`config.mk`:
```
export PLATFORM = asap7
export DESIGN_NAME = k_dsp_issue_flat
export DESIGN_NICKNAME = d
export VERILOG_FILES = /design/src/rtl/k_dsp_issue_if.sv /design/src/rtl/k_dsp_issue.sv /design/src/flat_wrapper.sv
export SDC_FILE = /design/constraint.sdc
export NUM_CORES = 1
export LEC_CHECK = 0
export BUFFER_PORTS_ARGS = -buffer_cell BUFx2_ASAP7_75t_R
export CAP_MARGIN = 20
export CORE_ASPECT_RATIO = 0.5
export CORE_MARGIN = 1.5
export CORE_UTILIZATION = 40
export CORNER = TC
export DETAILED_ROUTE_END_ITERATION = 8
export SLEW_MARGIN = 20
export SYNTH_ARGS = -nofsm -noshare
export SYNTH_HDL_FRONTEND = slang
export SYNTH_SLANG_ARGS = --single-unit
export TNS_END_PERCENT = 50
```
`constraint.sdc`:
```
# times in ps, capacitances in fF
create_clock -name clk -period 2650 [get_ports clk]
set_clock_uncertainty 10 [all_clocks]
set_input_delay 265 -clock clk [delete_from_list [all_inputs] [get_ports clk]]
set_output_delay 265 -clock clk [all_outputs]
set_load 2 [all_outputs]
```
`src/rtl/k_dsp_issue_if.sv`:
```
// Handshake and ALU bus between the instruction source, the issue stage and the ALU.
// The master side sends instructions and returns ALU results. The slave side is the issue stage.
interface k_dsp_issue_if;
  logic        instr_valid;
  logic        instr_ready;
  logic [15:0] instr;
  logic [31:0] alu_opA;
  logic [31:0] alu_opB;
  logic [2:0]  alu_selector;
  logic        alu_valid;
  logic [31:0] alu_result;
  logic        alu_result_valid;

  modport master (
    output instr_valid, instr, alu_result, alu_result_valid,
    input  instr_ready, alu_opA, alu_opB, alu_selector, alu_valid
  );

  modport slave (
    input  instr_valid, instr, alu_result, alu_result_valid,
    output instr_ready, alu_opA, alu_opB, alu_selector, alu_valid
  );
endinterface

```
`src/rtl/k_dsp_issue.sv`:
```
// k_dsp_issue: operand issue stage in front of the K_DSP ALU.
// Instructions are buffered in a small FIFO and executed strictly one at a time.
// Each instruction reads an 8x32 register file, is issued to the ALU, and the
// returned result is written back to its destination register.
//
//   state   | meaning
//   --------+---------------------------------------------------------------
//   S_IDLE  | waiting for a FIFO entry; pops it into the instruction register
//   S_ISSUE | one cycle: LOADI writes directly, otherwise strobe alu_valid
//   S_WAIT  | operands held; waiting for alu_result_valid or the timeout
//   S_WB    | one cycle: write the latched result to R[rd]
module k_dsp_issue #(
  parameter int FIFO_DEPTH = 4,
  parameter int WAIT_LIMIT = 64,
  parameter int CNT_W      = 16
) (
  input  logic             clk,
  input  logic             rst,
  k_dsp_issue_if.slave     bus,
  output logic             busy,
  output logic             err,
  output logic [CNT_W-1:0] retired_count,
  input  logic [2:0]       dbg_addr,
  output logic [31:0]      dbg_data
);

  localparam int AW = $clog2(FIFO_DEPTH);
  localparam int TW = $clog2(WAIT_LIMIT + 1);
  localparam logic [2:0] OP_LOADI = 3'b111;

  typedef enum logic [1:0] {S_IDLE, S_ISSUE, S_WAIT, S_WB} state_t;

  state_t           state_q, state_d;
  logic [15:0]      fifo_q [FIFO_DEPTH];
  logic [AW:0]      wr_ptr_q, rd_ptr_q;
  logic             rdy_en_q;
  logic [15:0]      ir_q, ir_d;
  logic [31:0]      rf_q [8];
  logic [31:0]      res_q, res_d;
  logic [TW-1:0]    tmr_q, tmr_d;
  logic             err_q, err_d;
  logic [CNT_W-1:0] ret_q, ret_d;

  logic        empty, full, push, pop;
  logic        rf_we, issue_stb, drive_ops;
  logic [31:0] rf_wdata;
  logic [2:0]  op, rd, rs1, rs2;
  logic [9:0]  imm;

  assign op  = ir_q[15:13];
  assign rd  = ir_q[12:10];
  assign rs1 = ir_q[9:7];
  assign rs2 = ir_q[6:4];
  assign imm = ir_q[9:0];

  // Pointers carry one extra wrap bit so that full and empty can be told apart.
  assign empty = (wr_ptr_q == rd_ptr_q);
  assign full  = (wr_ptr_q[AW] != rd_ptr_q[AW]) && (wr_ptr_q[AW-1:0] == rd_ptr_q[AW-1:0]);
  // rdy_en_q holds instr_ready low during reset and lets it rise on the first clock afterwards.
  assign bus.instr_ready = rdy_en_q && !full;
  assign push = bus.instr_valid && bus.instr_ready;

  // FIFO pointers and the ready enable.
  always_ff @(posedge clk or posedge rst) begin
    if (rst) begin
      wr_ptr_q <= '0;
      rd_ptr_q <= '0;
      rdy_en_q <= 1'b0;
    end else begin
      rdy_en_q <= 1'b1;
      if (push) wr_ptr_q <= wr_ptr_q + 1'b1;
      if (pop)  rd_ptr_q <= rd_ptr_q + 1'b1;
    end
  end

  // FIFO storage. It needs no reset because the pointers mark which entries are valid.
  always_ff @(posedge clk) begin
    if (push) fifo_q[wr_ptr_q[AW-1:0]] <= bus.instr;
  end

  // FSM state register and the per-instruction datapath registers.
  always_ff @(posedge clk or posedge rst) begin
    if (rst) begin
      state_q <= S_IDLE;
      ir_q    <= '0;
      res_q   <= '0;
      tmr_q   <= '0;
      err_q   <= 1'b0;
      ret_q   <= '0;
    end else begin
      state_q <= state_d;
      ir_q    <= ir_d;
      res_q   <= res_d;
      tmr_q   <= tmr_d;
      err_q   <= err_d;
      ret_q   <= ret_d;
    end
  end

  // Next-state logic, FIFO pop, register-file write and the issue strobe.
  always_comb begin
    state_d   = state_q;
    ir_d      = ir_q;
    res_d     = res_q;
    tmr_d     = tmr_q;
    err_d     = err_q;
    ret_d     = ret_q;
    pop       = 1'b0;
    rf_we     = 1'b0;
    rf_wdata  = res_q;
    issue_stb = 1'b0;
    case (state_q)
      S_IDLE: begin
        if (!empty) begin
          pop     = 1'b1;
          ir_d    = fifo_q[rd_ptr_q[AW-1:0]];
          state_d = S_ISSUE;
        end
      end
      S_ISSUE: begin
        if (op == OP_LOADI) begin
          rf_we    = 1'b1;
          rf_wdata = {22'd0, imm};
          ret_d    = ret_q + 1'b1;
          state_d  = S_IDLE;
        end else begin
          issue_stb = 1'b1;
          tmr_d     = TW'(WAIT_LIMIT - 1);
          state_d   = S_WAIT;
        end
      end
      S_WAIT: begin
        if (bus.alu_result_valid) begin
          res_d   = bus.alu_result;
          state_d = S_WB;
        end else if (tmr_q == '0) begin
          err_d   = 1'b1;
          state_d = S_IDLE;
        end else begin
          tmr_d = tmr_q - 1'b1;
        end
      end
      S_WB: begin
        rf_we    = 1'b1;
        rf_wdata = res_q;
        ret_d    = ret_q + 1'b1;
        state_d  = S_IDLE;
      end
      default: state_d = S_IDLE;
    endcase
  end

  // Register file. R0 is never written, so it always reads as zero.
  always_ff @(posedge clk or posedge rst) begin
    if (rst) begin
      for (int i = 0; i < 8; i++) rf_q[i] <= '0;
    end else if (rf_we && (rd != 3'd0)) begin
      rf_q[rd] <= rf_wdata;
    end
  end

  // Execution is serial, so nothing writes the register file during WAIT.
  // Reading the operands straight from the register file therefore keeps them stable for the ALU.
  assign drive_ops        = ((state_q == S_ISSUE) || (state_q == S_WAIT)) && (op != OP_LOADI);
  assign bus.alu_opA      = drive_ops ? rf_q[rs1] : '0;
  assign bus.alu_opB      = drive_ops ? rf_q[rs2] : '0;
  assign bus.alu_selector = drive_ops ? op : 3'd0;
  assign bus.alu_valid    = issue_stb;

  assign busy          = (state_q != S_IDLE) || !empty;
  assign err           = err_q;
  assign retired_count = ret_q;
  assign dbg_data      = rf_q[dbg_addr];

endmodule

```
`src/flat_wrapper.sv`:
```
// flat-port wrapper written by rule: the top's interface ports become plain ports
module k_dsp_issue_flat 
#(
  parameter int FIFO_DEPTH = 4,
  parameter int WAIT_LIMIT = 64,
  parameter int CNT_W      = 16
)
  (clk, rst, busy, err, retired_count, dbg_addr, dbg_data, bus_instr_valid, bus_instr, bus_alu_result, bus_alu_result_valid, bus_instr_ready, bus_alu_opA, bus_alu_opB, bus_alu_selector, bus_alu_valid);
  k_dsp_issue_if bus_i ();
  input  logic clk;
  input  logic rst;
  output logic busy;
  output logic err;
  output logic [CNT_W-1:0] retired_count;
  input  logic [2:0] dbg_addr;
  output logic [31:0] dbg_data;
  input wire logic [$bits(bus_i.instr_valid)-1:0] bus_instr_valid;
  input wire logic [$bits(bus_i.instr)-1:0] bus_instr;
  input wire logic [$bits(bus_i.alu_result)-1:0] bus_alu_result;
  input wire logic [$bits(bus_i.alu_result_valid)-1:0] bus_alu_result_valid;
  output wire logic [$bits(bus_i.instr_ready)-1:0] bus_instr_ready;
  output wire logic [$bits(bus_i.alu_opA)-1:0] bus_alu_opA;
  output wire logic [$bits(bus_i.alu_opB)-1:0] bus_alu_opB;
  output wire logic [$bits(bus_i.alu_selector)-1:0] bus_alu_selector;
  output wire logic [$bits(bus_i.alu_valid)-1:0] bus_alu_valid;
  assign bus_i.instr_valid = bus_instr_valid;
  assign bus_i.instr = bus_instr;
  assign bus_i.alu_result = bus_alu_result;
  assign bus_i.alu_result_valid = bus_alu_result_valid;
  assign bus_instr_ready = bus_i.instr_ready;
  assign bus_alu_opA = bus_i.alu_opA;
  assign bus_alu_opB = bus_i.alu_opB;
  assign bus_alu_selector = bus_i.alu_selector;
  assign bus_alu_valid = bus_i.alu_valid;
  k_dsp_issue #(.FIFO_DEPTH(FIFO_DEPTH), .WAIT_LIMIT(WAIT_LIMIT), .CNT_W(CNT_W)) u_core (.clk(clk), .rst(rst), .bus(bus_i), .busy(busy), .err(err), .retired_count(retired_count), .dbg_addr(dbg_addr), .dbg_data(dbg_data));
endmodule
```
`asap7_excerpts/config.mk`:
```
# From asap7/config.mk (excerpt)
# The design's config.mk overrides what is set with ?=.
export DONT_USE_CELLS          = *x1p*_ASAP7* *xp*_ASAP7*
export DONT_USE_CELLS          += SDF* ICG*
export IO_PLACER_H             ?= M4
export IO_PLACER_V             ?= M5
export MIN_ROUTING_LAYER       ?= M2
export MIN_CLK_ROUTING_LAYER   ?= M4
export MAX_ROUTING_LAYER       ?= M7
```
`asap7_excerpts/tech.lef`:
```
# From asap7/lef/asap7_tech_1x_201209.lef (excerpt)
LAYER M1
  TYPE ROUTING ;
  DIRECTION VERTICAL ;
  PITCH 0.036 ;
  WIDTH 0.018 ;
END M1
LAYER M2
  TYPE ROUTING ;
  DIRECTION HORIZONTAL ;
  WIDTH 0.018 ;
  PITCH 0.045 0.036 ;
END M2
LAYER M3
  TYPE ROUTING ;
  DIRECTION VERTICAL ;
  PITCH 0.036 ;
  WIDTH 0.018 ;
END M3
LAYER M4
  TYPE ROUTING ;
  DIRECTION HORIZONTAL ;
  PITCH 0.048 ;
  WIDTH 0.024 ;
END M4
LAYER M5
  TYPE ROUTING ;
  DIRECTION VERTICAL ;
  PITCH 0.048 ;
  WIDTH 0.024 ;
END M5
LAYER M6
  TYPE ROUTING ;
  DIRECTION HORIZONTAL ;
  PITCH 0.064 ;
  WIDTH 0.032 ;
END M6
LAYER M7
  TYPE ROUTING ;
  DIRECTION VERTICAL ;
  PITCH 0.064 ;
  WIDTH 0.032 ;
  TYPE ROUTING ;
  DIRECTION VERTICAL ;
END M7
# From asap7/lef/asap7sc7p5t_28_R_1x_220121a.lef (excerpt)
SITE asap7sc7p5t
  CLASS CORE ;
  SIZE 0.054 BY 0.270 ;
END asap7sc7p5t
```
`asap7_excerpts/setRC.tcl`:
```
# From asap7/setRC.tcl (excerpt)
# kohm/um and fF/um, for estimates until the routed wires are extracted.
set_layer_rc -layer M2 -resistance 4.62311E-02 -capacitance 1.84542E-01
set_layer_rc -layer M3 -resistance 3.63251E-02 -capacitance 1.53955E-01
set_layer_rc -layer M4 -resistance 2.03083E-02 -capacitance 1.89434E-01
set_layer_rc -layer M5 -resistance 1.93005E-02 -capacitance 1.71593E-01
set_layer_rc -layer M6 -resistance 1.18619E-02 -capacitance 1.76146E-01
set_layer_rc -layer M7 -resistance 1.25311E-02 -capacitance 1.47030E-01
set_wire_rc -signal -resistance 3.23151E-02 -capacitance 1.73323E-01
set_wire_rc -clock -resistance 5.13971E-02 -capacitance 1.44549E-01
```
`asap7_excerpts/cells.lib`:
```
/* Excerpt of the cell library that the flow read, with its values unchanged. Cells: for some kinds
   of gate, the type with the most instances after synthesis of run 1. It also covers part of the
   worst setup path after synthesis of run 1. Some of that path's arcs have their delay table, in
   full. Of an arc's conditions, only those that set its delay on the path are kept. Units and
   nominal conditions, the same in each file, are given once. Other cells, attributes and tables are
   omitted. */
/* asap7/lib/NLDM/asap7sc7p5t_INVBUF_RVT_TT_nldm_220122.lib.gz */
library (asap7sc7p5t_INVBUF_RVT_TT_nldm_211120) {
  delay_model : table_lookup;
  capacitive_load_unit (1,ff);
  leakage_power_unit : "1pW";
  time_unit : "1ps";
  voltage_unit : "1V";
  nom_temperature : 25;
  nom_voltage : 0.7;
  operating_conditions (PVT_0P7V_25C) {
    process : 1;
    temperature : 25;
    voltage : 0.7;
  }
  lu_table_template (delay_template_7x7_x1) {
    variable_1 : input_net_transition;
    variable_2 : total_output_net_capacitance;
  }
  cell (BUFx2_ASAP7_75t_R) {
    area : 0.0729;
    pin (Y) {
      direction : output;
      function : "A";
      timing () {
        related_pin : "A";
        timing_sense : positive_unate;
        timing_type : combinational;
        cell_rise (delay_template_7x7_x1) {
          index_1 ("5, 10, 20, 40, 80, 160, 320");
          index_2 ("1.44, 2.88, 5.76, 11.52, 23.04, 46.08, 92.16");
          values ( \
            "17.1391, 20.4947, 26.5415, 38.1179, 60.9729, 106.576, 197.685", \
            "18.9382, 22.2233, 28.3809, 39.8884, 62.7182, 108.327, 199.436", \
            "22.2077, 25.515, 31.5351, 43.0399, 65.9169, 111.526, 202.637", \
            "27.6291, 31.04, 37.1229, 48.6769, 71.4952, 117.088, 208.215", \
            "34.9755, 38.488, 44.615, 56.2311, 79.1033, 124.755, 215.846", \
            "44.65, 48.4698, 54.6971, 66.3408, 89.2373, 135.164, 226.117", \
            "56.8816, 61.3067, 67.9985, 79.7046, 102.412, 148.057, 239.265" \
          );
        }
      }
    }
    pin (A) {
      direction : input;
      capacitance : 0.534279;
    }
  }
}
/* asap7/lib/NLDM/asap7sc7p5t_OA_RVT_TT_nldm_211120.lib.gz */
library (asap7sc7p5t_OA_RVT_TT_nldm_211120) {
  lu_table_template (delay_template_7x7_x1) {
    variable_1 : input_net_transition;
    variable_2 : total_output_net_capacitance;
  }
  cell (OA211x2_ASAP7_75t_R) {
    area : 0.11664;
    pin (Y) {
      direction : output;
      function : "(A1 * B * C) + (A2 * B * C)";
      timing () {
        related_pin : "B";
        timing_sense : positive_unate;
        timing_type : combinational;
        when : "(A1 * A2 * C)";
        cell_fall (delay_template_7x7_x1) {
          index_1 ("5, 10, 20, 40, 80, 160, 320");
          index_2 ("1.44, 2.88, 5.76, 11.52, 23.04, 46.08, 92.16");
          values ( \
            "35.09, 39.0991, 45.5272, 56.2338, 75.6081, 113.393, 188.486", \
            "36.8354, 40.8781, 47.2683, 57.9714, 77.4708, 115.231, 190.341", \
            "40.1358, 44.159, 50.5925, 61.3056, 80.8182, 118.601, 193.693", \
            "47.7278, 51.6978, 58.1822, 68.9126, 88.4301, 126.244, 201.343", \
            "61.6576, 65.7377, 72.195, 82.9658, 102.491, 140.269, 215.308", \
            "82.877, 87.5061, 94.5731, 105.796, 125.486, 163.275, 238.28", \
            "113.474, 118.779, 126.622, 138.773, 158.961, 196.839, 271.905" \
          );
        }
      }
    }
    pin (A1) {
      direction : input;
      capacitance : 0.488092;
    }
    pin (A2) {
      direction : input;
      capacitance : 0.516908;
    }
    pin (B) {
      direction : input;
      capacitance : 0.393812;
    }
    pin (C) {
      direction : input;
      capacitance : 0.404454;
    }
  }
  cell (OA21x2_ASAP7_75t_R) {
    area : 0.10206;
    leakage_power () {
      value : 177.822;
    }
    pin (Y) {
      direction : output;
      function : "(A1 * B) + (A2 * B)";
    }
    pin (A1) {
      direction : input;
      capacitance : 0.554684;
    }
    pin (A2) {
      direction : input;
      capacitance : 0.584891;
    }
    pin (B) {
      direction : input;
      capacitance : 0.572654;
    }
  }
}
/* asap7/lib/NLDM/asap7sc7p5t_SEQ_RVT_TT_nldm_220123.lib */
library (asap7sc7p5t_SEQ_RVT_TT_nldm_220123) {
  cell (DFFASRHQNx1_ASAP7_75t_R) {
    area : 0.37908;
    leakage_power () {
      value : 288.555;
    }
    pin (QN) {
      direction : output;
      function : "IQN";
    }
    pin (CLK) {
      direction : input;
      capacitance : 0.462899;
    }
    pin (D) {
      direction : input;
      capacitance : 0.561679;
    }
    pin (RESETN) {
      direction : input;
      capacitance : 0.73979;
    }
    pin (SETN) {
      direction : input;
      capacitance : 1.07945;
    }
    ff (IQN,IQNN) {
      clear : "!SETN";
      clocked_on : "CLK";
      next_state : "!D";
      preset : "!RESETN";
    }
  }
}
/* asap7/lib/NLDM/asap7sc7p5t_SIMPLE_RVT_TT_nldm_211120.lib.gz */
library (asap7sc7p5t_SIMPLE_RVT_TT_nldm_211120) {
  lu_table_template (delay_template_7x7_x1) {
    variable_1 : input_net_transition;
    variable_2 : total_output_net_capacitance;
  }
  cell (NAND2x1_ASAP7_75t_R) {
    area : 0.08748;
    leakage_power () {
      value : 91.2355;
    }
    pin (Y) {
      direction : output;
      function : "(!A) + (!B)";
      timing () {
        related_pin : "B";
        timing_sense : negative_unate;
        timing_type : combinational;
        cell_fall (delay_template_7x7_x1) {
          index_1 ("5, 10, 20, 40, 80, 160, 320");
          index_2 ("0.72, 1.44, 2.88, 5.76, 11.52, 23.04, 46.08");
          values ( \
            "6.5223, 8.65977, 12.8212, 21.0656, 37.5115, 70.413, 136.198", \
            "8.14373, 10.2745, 14.4145, 22.6994, 39.1016, 72.107, 137.834", \
            "10.2158, 13.1088, 17.7457, 25.9856, 42.3784, 75.3163, 141.036", \
            "12.9037, 16.8992, 23.1671, 32.7547, 49.335, 82.1571, 147.899", \
            "15.9811, 21.3879, 30.0204, 43.0511, 62.8081, 95.4389, 161.352", \
            "19.2702, 26.6206, 38.4652, 56.308, 82.4591, 122.475, 188.335", \
            "21.6028, 31.7518, 47.6553, 72.2157, 108.6, 161.703, 241.635" \
          );
        }
      }
    }
    pin (A) {
      direction : input;
      capacitance : 0.990183;
    }
    pin (B) {
      direction : input;
      capacitance : 0.990331;
    }
  }
}
```
# == Yosys cells after proc, flatten, opt, wreduce, memory -nomap -nowiden ==
# Memory sizes are Yosys's and may differ from the RTL's. A register that Yosys moved wholly into a read port is not among the register bits.
# Cells that the tools add are included.
# word_totals
ramBits,64
inputBits,55
word_cells,104
reg_bits,321
memories,1
# memory_table
name,depth,width,rd,rd_ports_with_merged_regs,wr,line,rtl
u_core.fifo_q,4,16,1,1,1,k_dsp_issue.sv:34,logic [15:0] fifo_q [FIFO_DEPTH];
# op_classes
n_mux,36
n_lt_le_gt_ge,5
addsub,4
n_eq_ne,14
bitwise_logic,6
n_reduce_logical,22
# ops
cell,count
two-way mux 32 bit,11
binary-select mux 32 bit (select 3 bit),3
bitwise mux 256 bit,1
demux 32 bit (select 3 bit),1
one-hot mux 16 bit (2 select lines),1
two-way mux 7 bit,3
"adder 16 x 1 -> 16 bit, second input constant",1
">= comparator 4 bit, second input constant",4
two-way mux 16 bit,1
inverter 3 -> 4 bit,4
one-hot mux 7 bit (2 select lines),1
two-way mux 2 bit,4
"!= test 2 bit, second input constant",4
one-hot mux 2 bit (4 select lines),1
AND reduction 2 bit,4
zero test 7 bit,1
two-way mux 1 bit,7
"subtractor 7 x 1 -> 7 bit, second input constant",1
"adder 3 x 1 -> 3 bit, second input constant",2
logical AND 1 bit,6
nonzero test 2 bit,3
"== test 2 bit, second input constant",2
"< comparator 4 x 1 -> 1 bit, second input constant",1
AND reduction 4 bit,1
other kinds (16),19

# == Logic depth before layout (Yosys ltp) ==
# Gate-level depths: netlist of run 1.
# depth
ltp_word,7
depth_mapped,7
depth_no_buf,4

# == Worst setup path before layout of run 1 ==
# No wires, ideal clock.
# synth_path
path_kind,in2out
startpoint,input dbg_addr[1]
endpoint,output dbg_data[13]
arrival_ps,437.2
stages,6
n_path_buf,3
path_slack_ps,1937.8
t_required_ps,2375.0
path_cell_list,BUFx2 BUFx2 BUFx2 NAND2x1 OA211x2 OA21x2
# synth_between
elab_chain_cells,4
# synth_lines
item,line,rtl
from (decl),flat_wrapper.sv:15,input logic [2:0] dbg_addr;
inverter 3 -> 4 bit (not written as such),k_dsp_issue.sv:173,assign dbg_data = rf_q[dbg_addr];
binary-select mux 32 bit (select 3 bit),k_dsp_issue.sv:173,
two-way mux 32 bit (not written as such) (2 in series),k_dsp_issue.sv:173,
to (decl),flat_wrapper.sv:16,output logic [31:0] dbg_data;
# No other way between the ends. The select of a mux whose other input is x is not followed.

# == Worst setup path after layout of run 1 ==
# layout_path
startpoint,input dbg_addr[1]
endpoint,output dbg_data[19]
# Same word-level chain as after synthesis.

# == The excerpt's cells in the synthesized netlist of run 1 ==
# synth_cell_usage
lib_cell,count,area_um2
NAND2x1,453,39.628
OA21x2,341,34.802
DFFASRHQNx1,305,115.619
OA211x2,261,30.443
BUFx2,162,11.810
other types (34),1065,112.645
total,2587,344.948

# == Cell delays on the worst setup path before layout of run 1 ==
# No wires, ideal clock.
# synth_launch
path_kind,in2out
port_arrival_ps,265.0
# synth_path_arcs
lib_cell,arc,edge_in_out,input_transition_ps,output_load_fF,cell_delay_ps,t_out_ps
BUFx2,A->Y,rise->rise,0.0,5.30,23.8,288.8
BUFx2,A->Y,rise->rise,27.0,5.29,32.5,321.3
BUFx2,A->Y,rise->rise,27.2,9.89,41.8,363.1
NAND2x1,B->Y,rise->fall,46.8,0.39,11.5,374.5
OA211x2,B->Y,fall->fall,13.5,0.55,35.5,410.0
OA21x2,A1->Y,fall->fall,12.5,2.00,27.1,437.2
# synth_path_end
arrival_ps,437.2
t_required_ps,2375.0
path_slack_ps,1937.8

==> results of run 1 <==
## cell usage after synthesis (2+ instances only)
library cell	count
AND4x1	26
BUFx2	162
NAND2x2	2
NAND3x1	2
OAI22x1	64
NOR2x1	27
AOI21x1	10
INVx1	209
NAND2x1	453
AO21x1	131
OA31x2	2
AOI22x1	3
OR5x1	8
OAI21x1	69
OR4x1	24
OA21x2	341
BUFx3	41
OR3x1	125
XNOR2x1	3
BUFx6f	12
AO221x1	32
DFFHQNx1	64
AND2x2	107
BUFx12f	18
AO31x2	2
DFFASRHQNx1	305
XOR2x2	3
OR2x2	37
XNOR2x2	15
AND3x1	21
OA211x2	261
## flip-flops by register name (all words and copies together), names as in the netlist
name and cells:
u_core.rf_q 224, u_core.fifo_q 64, u_core.res_q 32, u_core.ir_q 16, u_core.retired_count 16, u_core.tmr_q 7, u_core.rd_ptr_q 3, u_core.wr_ptr_q 3
u_core.state_q 2, u_core.err 1, u_core.rdy_en_q 1
## how the worst max path moves through the flow
stage | start | to | slack (ps) | depth (start not counted)
final | dbg_addr[1] | dbg_data[19] | 1638 | 7
after global routing | dbg_addr[1] | dbg_data[31] | 1639 | 7
after CTS | dbg_addr[1] | dbg_data[31] | 1665 | 7
after detailed placement | dbg_addr[1] | dbg_data[31] | 1666 | 7
after global placement | dbg_addr[1] | dbg_data[31] | 1663 | 7
after floorplan | rst | u_core.err | 1530 | 1
## metrics by stage
| step | total power, mW | util, % | setup WS, ps | instances |
|---|---|---|---|---|
| 6_report | 1.174 | 43.24 | 1638 | 3096 |
| 2_1_floorplan | 0.9587 | - | 1530 | 2892 |
| 4_1_cts | 1.171 | 43.04 | 1665 | 3092 |
| 5_1_grt | 1.217 | 43.24 | 1639 | 3096 |
| 3_3_place_gp | 1.049 | 42.08 | 1663 | 3055 |
| 3_5_place_dp | 1.053 | 42.08 | 1666 | 3055 |
## worst reg2reg max path, stage by stage, from the launching register on
cell and delay [ps]:
DFFASRHQNx1 122, OA31x2 83, OR5x1 124, BUFx3 121, NAND2x1 45, OA21x2 26
## cell type report
| cell class | count | area, sq um |
|---|---|---|
| timing repair buffer | 211 | 18.06 |
| clock buffer | 28 | 7.159 |
| multi-input combinational | 1772 | 179.2 |
| fill | 4352 | 483.0 |
| tap | 191 | 5.570 |
| clock inverter | 9 | 1.006 |
| sequential | 369 | 134.3 |
| tie | 306 | 13.38 |
| inverter | 210 | 9.302 |
## layer usage
| layer | routed length (um) | vias up | global-route usage, % | share of wire (%) |
|---|---|---|---|---|
| M1 | - | 9212 | - | - |
| M2 | 3780 | 15174 | 25.68 | 41 |
| M3 | 4393 | 1640 | 20.36 | 48 |
| M4 | 826 | 211 | 1.535 | 8.9 |
| M5 | 236 | 0 | 1.445 | 2.6 |
| M6 | 0 | 0 | 0 | 0 |
| M7 | 0 | - | 0 | 0 |
## kinds of logic after synthesis
family,after synthesis,share of synthesized area [%]
AO/OA/AOI/OAI,915,29.35
other,1,0.01268
XOR/XNOR,22,1.040
AND/OR/NAND/NOR,835,21.57
buffers and inverters,445,9.096
flip-flops,369,38.93
## power by group
part	switching, mW	total [mW]	leakage [nW]	internal, mW
sequential	0.0953	0.389	70.8	0.293
clock	0.0610	0.119	11.9	0.0579
combinational	0.327	0.667	172	0.339
total	0.484	1.17	255	0.690
==> metrics.txt, run 1 <==
status=finished, final reports clean; register area share after synthesis=38.93%; routability cong.=~0.57; endpoint type of the worst setup path=output pin; PortBufs=about 170; CTS root buf=BUFx8; VDD IR max=0.001064 V; Crit path top cell by count=BUFx3; nets=slightly below 3000; final setup fails=0; CP arrival=between 700 and 800 ps; Final min period=a little over 1000 ps; Vert. Die Dim=roughly 24 um; fin area=approximately 370 sq um; period utilisation layout=38.20%; worst hold start=u_core.err; DR pass1 iterations=4; Seq cells post-synth=369; Antenna Nets Post-Route=0; Netlist Area Pre-Place=around 340 sq um; CP max stage cell=NOR2x1; hold endpoint=u_core.err; Fin. Hold Viols=0; final WL=9236 um; Crit path required time=2375 ps; grt ovf=0; # diodes=0; vias in the first global route=between 20000 and 25000; maximum clock frequency=about 0.99 GHz; ratio of cells with drive above 1 in the final layout=between 30% and 40%; top post-synthesis cells by area=DFFASRHQNx1 34%, NAND2x1 11%, OA21x2 10%, OA211x2 8.8%, DFFHQNx1 5.4%; hold path depth=1; worst-case clock buffer depth=3; Synth area leader=DFFASRHQNx1; Worst-path clk slew=19 ps; async set-reset flop share out of synthesis=82.66%; LEAKAGE=between 200 and 300 nW; first-pass GRT wire length=about 14000 um; Vias per Instance=8.474; number of max-cap violations=0; setup_tns=0 ps; clk sinks=369; worst reg-to-reg path cell count=5; Clk Latency, worst-skew pair=94 ps; most frequent cells in the layout=453 x NAND2x1, 341 x OA21x2, 306 x TIEHIx1, 305 x DFFASRHQNx1, 261 x OA211x2; element type at the critical path start=primary input; commonest non-fill, non-tap cell in the layout=NAND2x1; first-iteration detailed-routing DRC count=around 670; largest net degree at the start of global routing=~160; placed cell area=~360 sq um; Max stage delay on crit path=approximately 140 ps; total track usage=around a tenth; die width=approximately 45 um; RSZ-0062 raised after global routing=false; Routed WL per cell=roughly 3 um; initial core utilization=40.53%; synth unique cells=39; synthesis-to-finish area growth=6.687%; hold_buf cts=0; RR Startpoint=u_core.state_q[1]; die area=1058 sq um; CP bufs+invs=4; Hold Path Class=flip-flop to flip-flop; CTS Buf Count=21; worst hold slack=about 46 ps; area of the core=851.0 sq um; CP max FO=38; Yosys Warn Count=1; CP delay by family, top=buffers and inverters; Worst slew margin=roughly 25%; Crit Path Class=primary input to output pin; # IOs=approximately 170; post-CTS resize count=0; crit-path cells=BUFx3 -> INVx2 -> NOR2x1 -> BUFx3 -> AO221x1 -> OA21x2 -> BUFx2; DPL Wire Length=approximately 5300 um; Core Rows=between 70 and 80; # Post-CTS Setup Buffers=0; max-slew violations=0; Cells after Synth=around 2600; Vias=26237; Least-Margin Pin Slew=approximately 240 ps; Primary FF master, synth=DFFASRHQNx1; FF-to-FF End=u_core.rf_q[125]; Avg Cell Area, Syn=about 0.13 sq um; Power Density=3191 nW/um^2; Worst R2R Setup Slack=about 2100 ps; share of the synthesized area in the top cell type=approximately a third; H-tree Lvls=1; # DRC=0; CTS tree=done
(Power assumes the default switching activity.)
==> inputs of run 2 (changes only) <==
Settings changed: ABC_AREA set to 1.
Clock period 2650 ps to 865 ps, I/O delays scaled along.
==> metrics.txt, run 2 <==
Seq cells post-synth=369; placed cell count=3207; worst-case clock buffer depth=3; CP arrival=around 570 ps; synth unique cells=26; ratio of cells with drive above 1 in the final layout=14.00%; Crit path required time=around 770 ps; Hold Path Class=primary input to flip-flop; Post-synth top cells=624 x AO21x1, 405 x NAND2x1, 400 x OAI21x1, 305 x DFFASRHQNx1, 194 x BUFx2; area of the multi-input gates=about 190 sq um; LEAKAGE=277.8 nW; final WL=9341 um; Routed WL per cell=2.855 um; Fillers=4543; DPL Wire Length=5717 um; max-slew violations=0; DR pass1 iterations=4; Largest register FFs=224; Crit Path Class=flip-flop to output pin; register area share after synthesis=between 30% and 40%; DR WL M3=4519 um; element type at the critical path start=flip-flop; final setup fails=0; register area=between 100 and 150 sq um; VDD IR max=roughly 0.0026 V; Max stage delay on crit path=roughly 140 ps; Yosys Warn Count=1; first-iteration detailed-routing DRC count=approximately 500; Vias=26719; die area=about 1100 sq um; non-filler instance count after layout=between 3000 and 4000; # DRC=0; synthesis-to-finish area growth=7.599%; Worst slew margin=~28%; Least-Margin Pin Slew=~230 ps; endpoint type of the worst setup path=output pin; number of max-cap violations=0; # diodes=0; period utilisation layout=between 70 and 80%; Primary FF master, synth=DFFASRHQNx1; count leader, synth=AO21x1; CP max FO=between 70 and 80; Netlist Area Pre-Place=about 360 sq um; Clk Latency, worst-skew pair=between 90 and 100 ps; most frequent cells in the layout=623 x AO21x1, 405 x NAND2x1, 400 x OAI21x1, 306 x TIEHIx1, 305 x DFFASRHQNx1; # IOs=around 170; routability cong.=0.5778; maximum clock frequency=roughly 1.5 GHz; CP max stage cell=DFFASRHQNx1; Largest Register=u_core.rf_q; area of the core=around 880 sq um; RSZ-0062 raised after global routing=false; commonest non-fill, non-tap cell in the layout=AO21x1; Power Density=around 7300 nW/um^2; CTS Buf Count=21; grt ovf=0; initial core utilization=slightly above 40%; CP bufs+invs=3; Cells after Synth=roughly 2700; Avg Cell Area, Syn=~0.13 sq um; wire length on M4=roughly 940 um; largest net degree at the start of global routing=142; Synth area leader=DFFASRHQNx1; CP delay by family, top=buffers and inverters; async set-reset flop share out of synthesis=between 80% and 90%; vias in the first global route=23269; Antenna Nets Post-Route=0; Fin. Hold Viols=0; Worst-path clk slew=17 ps; Crit path top cell by count=AO21x1; first-pass GRT wire length=about 14000 um; worst reg-to-reg path cell count=8; Vias per Instance=approximately 8.2; status=finished, final reports clean; die width=between 40 and 50 um; PortBufs=~170; H-tree Lvls=1; crit-path cells=INVx4 -> BUFx10 -> AO21x1 -> AO21x1 -> AND3x1 -> NOR2x1 -> BUFx2; top post-synthesis cells by area=DFFASRHQNx1 33%, AO21x1 15%, OAI21x1 13%, NAND2x1 10%, DFFHQNx1 5.2%; Core Rows=just under 80; total track usage=roughly a tenth; clk sinks=369; setup_tns=0 ps; share of the synthesized area in the top cell type=between 30 and 40%; CTS root buf=BUFx8; post-CTS resize count=0; Vert. Die Dim=24.08 um; WP depth=7; CTS tree=done; nets=roughly 3100; hold path depth=2; M2 wire length=~3600 um; Final min period=665.5 ps
## run 2: cell count changes after synthesis, sizes merged, moves of 37 or more
cell	change
OA21	-308
OAI21	+331
AND3	+51
NAND3	+65
NOR2	+143
OR3	-89
OA211	-197
AO21	+493
OR2	-37
OAI22	-64
AND2	-96
NAND2	-47
## run 2: cell families (layout without fill, tap and decap cells)
kind of cell | after synthesis | after routing | synth area share [%]
other | 1 | 306 | 0.01230
and+or+nand+nor | 766 | 766 | 20.44
DFF | 369 | 369 | 37.77
xor gates and xnor gates | 20 | 20 | 0.9022
buffers and inverters | 427 | 465 | 8.238
AOI/OAI and AO/OA | 1153 | 1153 | 32.64
## run 2: path summary, 6_finish.rpt
check / startpoint / endpoint / slack, ps
hold reg to reg: u_core.retired_count[13] / u_core.retired_count[13] / 48
setup / recovery: u_core.ir_q[4] / bus_alu_opB[29] / 200
min in group asynchronous: rst / u_core.rf_q[223] / 9
max in group asynchronous: rst / u_core.rf_q[51] / 585
hold / removal: bus_alu_result[6] / u_core.res_q[6] / 5
setup reg to reg: u_core.ir_q[13] / u_core.rf_q[65] / 339
## run 2: area by class of cell
class	instances	area share (%)
clock buffers	26	2.001
clock inverters	10	0.3087
inverters	185	2.210
multi-input cells	1939	50.17
flip-flops and latches	369	35.10
well taps	193	1.471
tie cells	306	3.499
repair buffers	244	5.236
## run 2: through the flow
stage	instance area [sq um]	utilization [%]	power [mW]	hold WS, ps	setup WS (ps)
6_report	382.6	43.69	2.794	5.449	199.5
3_5_place_dp	370.4	42.30	2.411	49.13	315.6
2_1_floorplan	368.9	-	2.168	46.26	354.0
5_1_grt	382.6	43.69	2.896	0.2603	187.8
3_3_place_gp	370.4	42.30	2.400	47.63	317.3
4_1_cts	381.0	43.50	2.794	0.3118	221.9
## run 2: power breakdown
group / total, mW / internal (mW) / switching (mW) / leakage, nW
logic: 1.48 / 0.586 / 0.891 / 203
clock network: 0.387 / 0.195 / 0.192 / 13.3
registers: 0.929 / 0.725 / 0.204 / 62.0
total: 2.79 / 1.51 / 1.29 / 278
## run 2: routing by layer
metal | vias up | global-route usage [%] | share of wire (%)
M3 | 1710 | 20.26 | 48
M6 | 0 | 0 | 0
M1 | 9555 | - | -
M7 | - | 0 | 0
M5 | 2 | 1.843 | 3.1
M4 | 251 | 1.998 | 10
M2 | 15201 | 24.60 | 38
## run 2: repair_timing
| item | in CTS | in global routing |
|---|---|---|
| hold buffers | 23 | 2 |
| setup buffers | 0 | 0 |
| endpoints found under the hold margin | 23 | 2 |
| setup endpoints to repair | 0 | 0 |
